--- config.mk ---
export PLATFORM = ihp-sg13g2
export DESIGN_NAME = timer_apb_regs
export DESIGN_NICKNAME = d
export VERILOG_FILES = /design/src/rtl/timer_pkg.sv /design/src/rtl/timer_apb_regs_apb_fsm.sv /design/src/rtl/timer_apb_regs.sv
export SDC_FILE = /design/constraint.sdc
export NUM_CORES = 1
export LEC_CHECK = 0
export BUFFER_PORTS_ARGS = -buffer_cell sg13g2_buf_2
export CAP_MARGIN = 20
export CORE_UTILIZATION = 39
export CTS_BUF_LIST = sg13g2_buf_4 sg13g2_buf_8
export CTS_CLUSTER_DIAMETER = 40
export DETAILED_ROUTE_END_ITERATION = 6
export PLACE_DENSITY = 0.65
export SLEW_MARGIN = 0
export SYNTH_ARGS = -nofsm -noshare
export SYNTH_HDL_FRONTEND = slang
export SYNTH_SLANG_ARGS = --single-unit
--- constraint.sdc ---
create_clock -name pclk -period 2.4 [get_ports pclk]
set_input_delay 0.12 -clock pclk [delete_from_list [all_inputs] [get_ports pclk]]
set_output_delay 0.12 -clock pclk [all_outputs]
set_load 0.05 [all_outputs]
--- src/rtl/timer_pkg.sv ---
// ============================================================================
// Module : timer_pkg
// Brief  : Shared constants and types for the timer APB register block.
// Rev    : 1.0  initial release
// ============================================================================
`default_nettype none

package timer_pkg;

  localparam logic [7:0] ADDR_TDR  = 8'h00;
  localparam logic [7:0] ADDR_TCR  = 8'h01;
  localparam logic [7:0] ADDR_TSR  = 8'h02;
  localparam logic [7:0] ADDR_TIER = 8'h03;
  localparam logic [7:0] ADDR_TCNT = 8'h04;

  localparam int TCR_LOAD    = 7;
  localparam int TCR_EN      = 5;
  localparam int TCR_DIR     = 4;
  localparam int TCR_CKS_LSB = 0;

  localparam int TSR_OVF = 0;
  localparam int TSR_UDF = 1;

  localparam int TIER_OVF_IE = 0;
  localparam int TIER_UDF_IE = 1;

  typedef enum logic [1:0] {
    CLK_2  = 2'b00,
    CLK_4  = 2'b01,
    CLK_8  = 2'b10,
    CLK_16 = 2'b11
  } cks_e;

  typedef enum logic [1:0] {
    IDLE   = 2'd0,
    SETUP  = 2'd1,
    ACCESS = 2'd2
  } apb_state_e;

  // Readback image of TCR: LOAD and reserved bits always read as zero.
  function automatic logic [7:0] tcr_pack(input logic en, input logic dir, input cks_e cks);
    logic [7:0] r;
    r = '0;
    r[TCR_EN]               = en;
    r[TCR_DIR]              = dir;
    r[TCR_CKS_LSB +: 2]     = cks;
    return r;
  endfunction

endpackage

`default_nettype wire

--- src/rtl/timer_apb_regs_apb_fsm.sv ---
// ============================================================================
// Module : apb_fsm
// Brief  : APB completer handshake: pready, commit strobe, optional wait state
//          (enabled by TMR_WAIT_STATE_EN).
// Rev    : 1.0  initial release
// ============================================================================
`default_nettype none

module apb_fsm
  import timer_pkg::*;
(
  input  logic pclk,
  input  logic preset,
  input  logic psel,
  input  logic penable,
  output logic pready,
  output logic commit
);

`ifdef TMR_WAIT_STATE_EN
  localparam logic WAIT_EN = 1'b1;
`else
  localparam logic WAIT_EN = 1'b0;
`endif

  apb_state_e state_q, state_d;

  always_ff @(posedge pclk) begin
    if (preset) begin
      state_q <= IDLE;
    end else begin
      state_q <= state_d;
    end
  end

  // state_q holds the phase reached at the last edge, so the access phase is
  // recognised combinationally and pready can rise in its first cycle.
  always_comb begin
    state_d = IDLE;
    pready  = 1'b0;
    commit  = 1'b0;
    case (state_q)
      IDLE: begin
        if (psel && !penable) state_d = SETUP;
      end
      SETUP, ACCESS: begin
        if (psel && !penable) begin
          state_d = SETUP;
        end else if (psel && penable) begin
          pready  = !WAIT_EN || (state_q == ACCESS);
          commit  = pready;
          state_d = pready ? IDLE : ACCESS;
        end
      end
      default: state_d = IDLE;
    endcase
  end

endmodule

`default_nettype wire

--- src/rtl/timer_apb_regs.sv ---
// ============================================================================
// Module : timer_apb_regs
// Brief  : Timer register block (TDR/TCR/TSR/TIER/TCNT) behind an APB completer.
//          Optional one-wait-state bus timing via TMR_WAIT_STATE_EN.
// Rev    : 1.0  initial release
// ============================================================================
`default_nettype none

module timer_apb_regs
  import timer_pkg::*;
#(
  parameter int ADDR_W = 8,
  parameter int DATA_W = 8
) (
  input  logic              pclk,
  input  logic              preset,
  input  logic              psel,
  input  logic              penable,
  input  logic              pwrite,
  input  logic [ADDR_W-1:0] paddr,
  input  logic [DATA_W-1:0] pwdata,
  output logic [DATA_W-1:0] prdata,
  output logic              pready,
  output logic              pslverr,
  input  logic [7:0]        cnt_in,
  input  logic              ovf_evt,
  input  logic              udf_evt,
  output logic [7:0]        tdr_o,
  output logic              load_o,
  output logic              cnt_en_o,
  output logic              dir_o,
  output logic [1:0]        cks_o,
  output logic              irq_o
);

  logic       commit;
  logic       addr_err;
  logic       wr_en;
  logic [7:0] rd_data;
  logic [1:0] tsr_clr;
  logic [1:0] evt_vec;

  logic [7:0] tdr_q,  tdr_d;
  logic       en_q,   en_d;
  logic       dir_q,  dir_d;
  cks_e       cks_q,  cks_d;
  logic       load_q, load_d;
  logic [1:0] tsr_q,  tsr_d;
  logic [1:0] tier_q, tier_d;
  logic       irq_q,  irq_d;

  apb_fsm u_apb_fsm (
    .pclk    (pclk),
    .preset  (preset),
    .psel    (psel),
    .penable (penable),
    .pready  (pready),
    .commit  (commit)
  );

  always_comb begin
    addr_err = (paddr > ADDR_W'(ADDR_TCNT)) || (pwrite && (paddr == ADDR_W'(ADDR_TCNT)));
    wr_en    = commit && pwrite && !addr_err;

    rd_data = '0;
    case (paddr)
      ADDR_W'(ADDR_TDR):  rd_data = tdr_q;
      ADDR_W'(ADDR_TCR):  rd_data = tcr_pack(en_q, dir_q, cks_q);
      ADDR_W'(ADDR_TSR):  rd_data = {6'b0, tsr_q};
      ADDR_W'(ADDR_TIER): rd_data = {6'b0, tier_q};
      ADDR_W'(ADDR_TCNT): rd_data = cnt_in;
      default:            rd_data = '0;
    endcase

    prdata  = (pready && !pwrite && !addr_err) ? DATA_W'(rd_data) : '0;
    pslverr = pready && addr_err;
  end

  always_comb begin
    tdr_d   = tdr_q;
    en_d    = en_q;
    dir_d   = dir_q;
    cks_d   = cks_q;
    tier_d  = tier_q;
    load_d  = 1'b0;
    tsr_clr = '0;
    evt_vec = '0;

    if (wr_en) begin
      case (paddr)
        ADDR_W'(ADDR_TDR): tdr_d = pwdata[7:0];
        ADDR_W'(ADDR_TCR): begin
          en_d   = pwdata[TCR_EN];
          dir_d  = pwdata[TCR_DIR];
          cks_d  = cks_e'(pwdata[TCR_CKS_LSB +: 2]);
          load_d = pwdata[TCR_LOAD];
        end
        ADDR_W'(ADDR_TSR): begin
          tsr_clr[TSR_OVF] = pwdata[TSR_OVF];
          tsr_clr[TSR_UDF] = pwdata[TSR_UDF];
        end
        ADDR_W'(ADDR_TIER): begin
          tier_d[TIER_OVF_IE] = pwdata[TIER_OVF_IE];
          tier_d[TIER_UDF_IE] = pwdata[TIER_UDF_IE];
        end
        default: ;
      endcase
    end

    // A counter event in the same cycle as its W1C clear leaves the bit set.
    evt_vec[TSR_OVF] = ovf_evt;
    evt_vec[TSR_UDF] = udf_evt;
    tsr_d = (tsr_q & ~tsr_clr) | evt_vec;
    irq_d = |(tsr_q & tier_q);
  end

  always_ff @(posedge pclk) begin
    if (preset) begin
      tdr_q  <= '0;
      en_q   <= 1'b0;
      dir_q  <= 1'b0;
      cks_q  <= CLK_2;
      load_q <= 1'b0;
      tsr_q  <= '0;
      tier_q <= '0;
      irq_q  <= 1'b0;
    end else begin
      tdr_q  <= tdr_d;
      en_q   <= en_d;
      dir_q  <= dir_d;
      cks_q  <= cks_d;
      load_q <= load_d;
      tsr_q  <= tsr_d;
      tier_q <= tier_d;
      irq_q  <= irq_d;
    end
  end

  assign tdr_o    = tdr_q;
  assign load_o   = load_q;
  assign cnt_en_o = en_q;
  assign dir_o    = dir_q;
  assign cks_o    = cks_q;
  assign irq_o    = irq_q;

endmodule

`default_nettype wire
# ---- After elaboration in Yosys (flattened, before gate mapping)
# Index checks and enable logic that the tools add are counted.
dict set report op_classes {
  addsub 0
  mul 0
  div 0
  magnitude_cmp 1
  n_eq_ne 6
  shift 0
  n_mux 8
  n_bitwise 7
  n_reduce_logical 22
}
# operator count
set ops {}
lappend ops {{$pmux 8 s5} 1}
lappend ops {{$eq 8x2->1 const B} 2}
lappend ops {{$eq 8x1->1 const B} 1}
lappend ops {{$eq 8x3->1 const B} 1}
lappend ops {{$gt 8x3->1 const B} 1}
lappend ops {{$logic_and 1x1->1} 8}
lappend ops {{$logic_not 8->1} 1}
lappend ops {{$mux 8} 1}
lappend ops {{$reduce_and 2->1} 3}
lappend ops {{$reduce_or 2->1} 3}
lappend ops {{$reduce_or 3->1} 2}
lappend ops {{$and 2x2->2} 2}
lappend ops {{$mux 1} 4}
lappend ops {{$mux 2} 2}
lappend ops {{$logic_not 1->1} 3}
lappend ops {{$not 1->1} 3}
lappend ops {{$eq 2x1->1 const B} 1}
lappend ops {{$eq 2x2->1 const B} 1}
lappend ops {{$logic_not 2->1} 1}
lappend ops {{$not 2->2} 1}
lappend ops {{$or 2x2->2} 1}
lappend ops {{$logic_or 1x1->1} 1}
dict set report word_totals {
  ff_bits 20
  latchBits 0
  mem_bits_rw 0
  romBits 0
  inputBits 31
  output_inout_bits 24
  wordCells 53
  memories 0
}

# ---- Logic depth before layout (Yosys ltp)
dict set report logic_depth {
  depth_word 10
  mapped_depth 5
  depth_no_buf 3
}

# ---- Hierarchy
# A second synthesis with hierarchy kept.
dict set report hier_totals {
  cells_unflattened 127
  hier_area_um2 2140.7
}
# mod instances cells_each area_each_um2 seq_area_each_um2
set by_module_without_submodules {}
lappend by_module_without_submodules {timer_apb_regs 1 121 2040.9 881.8}
lappend by_module_without_submodules {apb_fsm 1 6 99.8 49.0}

# ---- Least setup slack after synthesis
# OpenSTA, ideal clock, no wires.
dict set report synth_path {
  path_type {reg2out}
  start {register u_apb_fsm.state_q[0]}
  end {output port prdata[0]}
  arrival_ns 1.056
  t_required_ns 2.280
  setup_slack_ns 1.224
  path_stages_with_launch 5
  n_path_buf 1
  path_cell_list {dfrbpq_1 and3_1 nand4_1 buf_1 a21oi_1}
}
dict set report synth_via {
  elab_chain_cells 6
  elab_cells_between_ends 7
  cone_classes {eq/ne (2); mux (2); reduce/logical (3)}
}
# item line
set synth_rtl {}
lappend synth_rtl {{from (decl)} timer_apb_regs_apb_fsm.sv:26} ;# apb_state_e state_q, state_d;
lappend synth_rtl {{from (signal assigned)} timer_apb_regs_apb_fsm.sv:32} ;# state_q <= state_d;
lappend synth_rtl {{$eq 2x1->1 or $eq 2x2->1 (tied branches)} timer_apb_regs_apb_fsm.sv:42} ;# case (state_q)
lappend synth_rtl {{$reduce_or 2->1 (*)} timer_apb_regs_apb_fsm.sv:42}
lappend synth_rtl {{$mux 1 (*)} timer_apb_regs_apb_fsm.sv:42}
lappend synth_rtl {{net pready} timer_apb_regs.sv:23} ;# output logic pready,
lappend synth_rtl {{$logic_and 1x1->1 (*) (2 in series)} timer_apb_regs.sv:75} ;# prdata = (pready && !pwrite && !addr_err) ? DATA_W'(rd_data) : '0;
lappend synth_rtl {{$mux 8 (*)} timer_apb_regs.sv:75}
lappend synth_rtl {{to (decl)} timer_apb_regs.sv:22} ;# output logic [DATA_W-1:0] prdata,
# Mark *: on every way through the listed nets, which the timed path passes. The rest lies on a longest branch.

# ---- Worst setup path in the final report
dict set report layout_path {
  start {register u_apb_fsm.state_q[0]}
  end {output port prdata[1]}
}
dict set report layout_via {
  elab_chain_cells 6
  elab_cells_between_ends 7
  cone_classes {eq/ne (2); mux (2); reduce/logical (3)}
}
# item line
set layout_rtl {}
lappend layout_rtl {{$eq 2x1->1 or $eq 2x2->1 (tied branches)} timer_apb_regs_apb_fsm.sv:42}
lappend layout_rtl {{$reduce_or 2->1 (*)} timer_apb_regs_apb_fsm.sv:42}
lappend layout_rtl {{$mux 1 (*)} timer_apb_regs_apb_fsm.sv:42}
lappend layout_rtl {{$logic_and 1x1->1 (*) (2 in series)} timer_apb_regs.sv:75}
lappend layout_rtl {{$mux 8 (*)} timer_apb_regs.sv:75}
# Mark *: on every way between the ends. The rest lies on a longest branch, timed or not.

==> results.rst <==
.. list-table::
   :header-rows: 1

   * - Metric
     - Value
   * - Overflow left after global routing
     - 0
   * - Clock power frac
     - 0.238
   * - TritonCTS buffer count
     - 5
   * - LEAKAGE
     - 171 nW
   * - Maximum count of clock buffers along a single path
     - 2
   * - Clk_skew
     - 4.38 ps
   * - Sequential Power Share
     - 0.675
   * - Post-synthesis instance total
     - 135
   * - Clock root buffer master
     - buf_4
   * - Worst reg-to-reg setup slack
     - 1190 ps
   * - Well-Tap Cells
     - 0
   * - Post-Place Worst Slack
     - 997 ps
   * - Setup bufs post-CTS
     - 0
   * - Number of H-tree levels
     - 2
   * - Setup total negative slack
     - 0 ps
   * - Cell type with the highest aggregate area in the netlist
     - dfrbpq_1
   * - Metal2 routing resource usage after global routing
     - 0.152
   * - P&R area growth vs syn
     - 29.1%
   * - Hold-fix buffers, CTS
     - 0
   * - Worst hold path endpoint
     - u_apb_fsm.state_q[0]
   * - Maximum VDD drop
     - 1.74 mV
   * - Final-stage net count
     - 242
   * - Worst min path class
     - input port to flip-flop
   * - Pins over their fanout limit
     - 0
   * - Number of distinct library cells after synthesis
     - 24
   * - Portion of synthesized cell area occupied by the leading cell type
     - 0.414
   * - Internal power summed over all cells
     - 0.533 mW
   * - Most frequently used flop master after synthesis
     - dfrbpq_1
   * - Data arrival time of the critical path
     - 1240 ps
   * - Clock latency on the worst-skew pair
     - 190 ps
   * - Most frequently used cell type in the post-synthesis netlist
     - nor2b_1
   * - Maximum cell stage delay along the critical path
     - 340 ps
   * - Worst r2r src
     - u_apb_fsm.state_q[0]
   * - Most common library cells after synthesis
     - nor2b_1 (28), dfrbpq_1 (19), mux2_1 (18)
   * - Vias in the first global route
     - 1258
   * - Initial DRC Count
     - 75
   * - Metal4 capacity usage during global routing
     - 0
   * - Antenna-violating nets left
     - 0
   * - Total net switching power
     - 0.106 mW
   * - Fraction of final layout cells with drive strength greater than 1
     - 0.310
   * - TritonCTS clock tree
     - built
   * - Input/output buffers
     - 54
   * - Total wirelength of the detailed-routed design
     - 5.12 mm
   * - Worst path cell trace
     - and3_1 -> nand4_1 -> a21oi_1 -> buf_2
   * - Number of antenna violations at the first check in global routing
     - 0
   * - Clk sinks
     - 19
   * - Crit path kind
     - flip-flop to output port
   * - Detail-routed net length per standard cell
     - 24.4 µm
   * - First-pass GRT wire length
     - 8.06 mm
   * - Row cnt
     - 19
   * - Flop and latch count out of synthesis
     - 19
   * - Gr usage total
     - 0.0590
   * - Clock slew at the register clock pins of the worst setup and hold paths
     - 40 ps
   * - Final hold viol count
     - 0
   * - Biggest fanout along the worst timing path
     - 8
   * - Switching power as a share of total power
     - 0.165
   * - Inserted Diodes
     - 0
   * - Min Tclk post-route
     - 1360 ps
   * - Post-DP HPWL
     - 4.21 mm
   * - GR Layer Usage Metal3
     - 0.0918
   * - Fmax
     - 0.734 GHz
   * - Pwr dens
     - 220 nW/µm²
   * - Max-slew violation count
     - 0
   * - DIE WIDTH
     - 111 µm
   * - Maximum number of pins on one net before global-route repair
     - 9
   * - Fraction of the yosys area taken by sequential cells
     - 0.414
   * - Routability-driven placement congestion ratio
     - 0.520
   * - Final worst-path setup slack
     - 1040 ps
   * - Pre-antenna DRT Iters
     - 4
   * - CP Capture Type
     - output port
   * - Post-Syn Area
     - 2250 µm²
   * - Yosys warning count
     - 1
   * - Slew at the pin with the worst max-slew slack
     - 501 ps
   * - Worst Hold Path Cells
     - 2
   * - Via density
     - 5.74
   * - Area contributors post-synth
     - dfrbpq_1 (41%), mux2_1 (15%), nor2b_1 (11%)
   * - Number of max-capacitance violations reported
     - 0
   * - Max-slew headroom at the worst pin
     - 0.800
   * - Startpoint type of the worst setup path
     - flip-flop
   * - Avg Cell Area, Syn
     - 16.7 µm²
   * - Post-route fraction of the period consumed by the critical path
     - 0.568
   * - Highest-utilization routing layer at the global route stage
     - Metal2
   * - Endpoint of the worst-slack reg-to-reg timing path
     - tdr_o[3]
   * - CTS-repair resized insts
     - 0
   * - Via count of the routed design
     - 1206
   * - I/O pin total
     - 55
   * - Core Footprint
     - 5410 µm²
   * - Power share of the combinational group
     - 0.087
   * - Die Y
     - 111 µm
   * - RSZ-0062 raised after global routing
     - no
   * - Startpoint of the lowest-slack hold path
     - penable
   * - Critical-path cell with the highest stage delay
     - nand4_1
   * - Run status
     - finished, final reports clean
   * - Worst reg-to-reg path cell count
     - 3
   * - Overall die area
     - 12300 µm²
   * - Initial core utilization
     - 0.416
   * - Setup Viol. Count Final
     - 0
   * - Residual DRC count
     - 0
   * - Required time worst endpoint
     - 2280 ps
-- worst max-delay path: cells and delay by family (launching register included) --
kind            cells  cell delay [ps]
compound gates      1              180
flops               1              190
simple gates        2              500
buf+inv             1              190
-- kinds of logic (layout without fill, tap and decap cells) --
| family | Yosys count | count (layout) | synth area share |
|---|---|---|---|
| AND/OR/NAND/NOR | 66 | 66 | 0.310 |
| flip-flops | 19 | 19 | 0.414 |
| AO/OA/AOI/OAI | 18 | 18 | 0.0782 |
| multiplexers | 18 | 18 | 0.145 |
| buffers and inverters | 13 | 70 | 0.0492 |
| other | 1 | 19 | 0.00323 |
-- power by group through the flow --
stage | logic [mW] | clock network [mW] | registers, mW
6_report | 0.0558 | 0.152 | 0.431
5_1_grt | 0.0610 | 0.170 | 0.431
4_1_cts | 0.0546 | 0.157 | 0.431
3_5_place_dp | 0.0544 | 0 | 0.437
3_3_place_gp | 0.0530 | 0 | 0.437
2_1_floorplan | 0.0295 | 0 | 0.436
-- metal layers --
| layer | wire (µm) | vias up |
|---|---|---|
| Metal1 | - | 629 |
| Metal2 | 2800 | 540 |
| Metal3 | 2200 | 37 |
| Metal4 | 122 | 0 |
| Metal5 | 0 | - |
-- worst max path at each step --
stage | from | endpoint | slack, ps | depth (start not counted)
2_1_floorplan | u_apb_fsm.state_q[0] | prdata[0] | 1220 | 4
3_3_place_gp | paddr[2] | tdr_o[7] | 1040 | 5
5_1_grt | u_apb_fsm.state_q[0] | prdata[1] | 930 | 4
3_5_place_dp | paddr[2] | tdr_o[3] | 1000 | 5
4_1_cts | u_apb_fsm.state_q[0] | prdata[1] | 1030 | 4
6_report | u_apb_fsm.state_q[0] | prdata[1] | 1040 | 4
-- area by class of cell --
| cell class | count | area (µm²) |
|---|---|---|
| Timing Repair Buffer | 61 | 541 |
| Clock inverter | 1 | 5.44 |
| Sequential cell | 19 | 931 |
| Clock buffer | 5 | 72.6 |
| Tie cell | 19 | 138 |
| Multi-Input combinational cell | 102 | 1200 |
| Fill cell | 317 | 2510 |
| Inverter | 3 | 16.3 |
-- sequential cells by signal, summed over array words and instances (netlist names) --
| name | cells |
|---|---|
| tier_q | 2 |
| load_o | 1 |
| tdr_o | 8 |
| cks_o | 2 |
| dir_o | 1 |
| cnt_en_o | 1 |
| tsr_q | 2 |
| u_apb_fsm.state_q | 1 |
| irq_o | 1 |
-- through the flow --
| stage | power (mW) | hold slack [ps] | instance area [µm²] | util | cells |
|---|---|---|---|---|---|
| after global placement | 0.490 | 249 | 2830 | 0.522 | 204 |
| after global routing | 0.662 | 53.3 | 2900 | 0.537 | 210 |
| after detailed placement | 0.491 | 257 | 2830 | 0.522 | 204 |
| after floorplan | 0.466 | 175 | 2380 | - | 153 |
| after CTS | 0.643 | 59.6 | 2900 | 0.537 | 210 |
| final | 0.639 | 65.7 | 2900 | 0.537 | 210 |
-- placed cells by master (no fill, tap or decap), types with 5 or more instances in the layout --
master / netlist / final
buf_2: 4 / 54
nor2b_1: 28 / 28
dfrbpq_1: 19 / 19
tiehi: 1 / 19
mux2_1: 18 / 18
nand4_1: 10 / 10
a21oi_1: 10 / 10
nand3_1: 7 / 7
buf_1: 4 / 7
buf_4: 2 / 5
(Power assumes the default switching activity.)
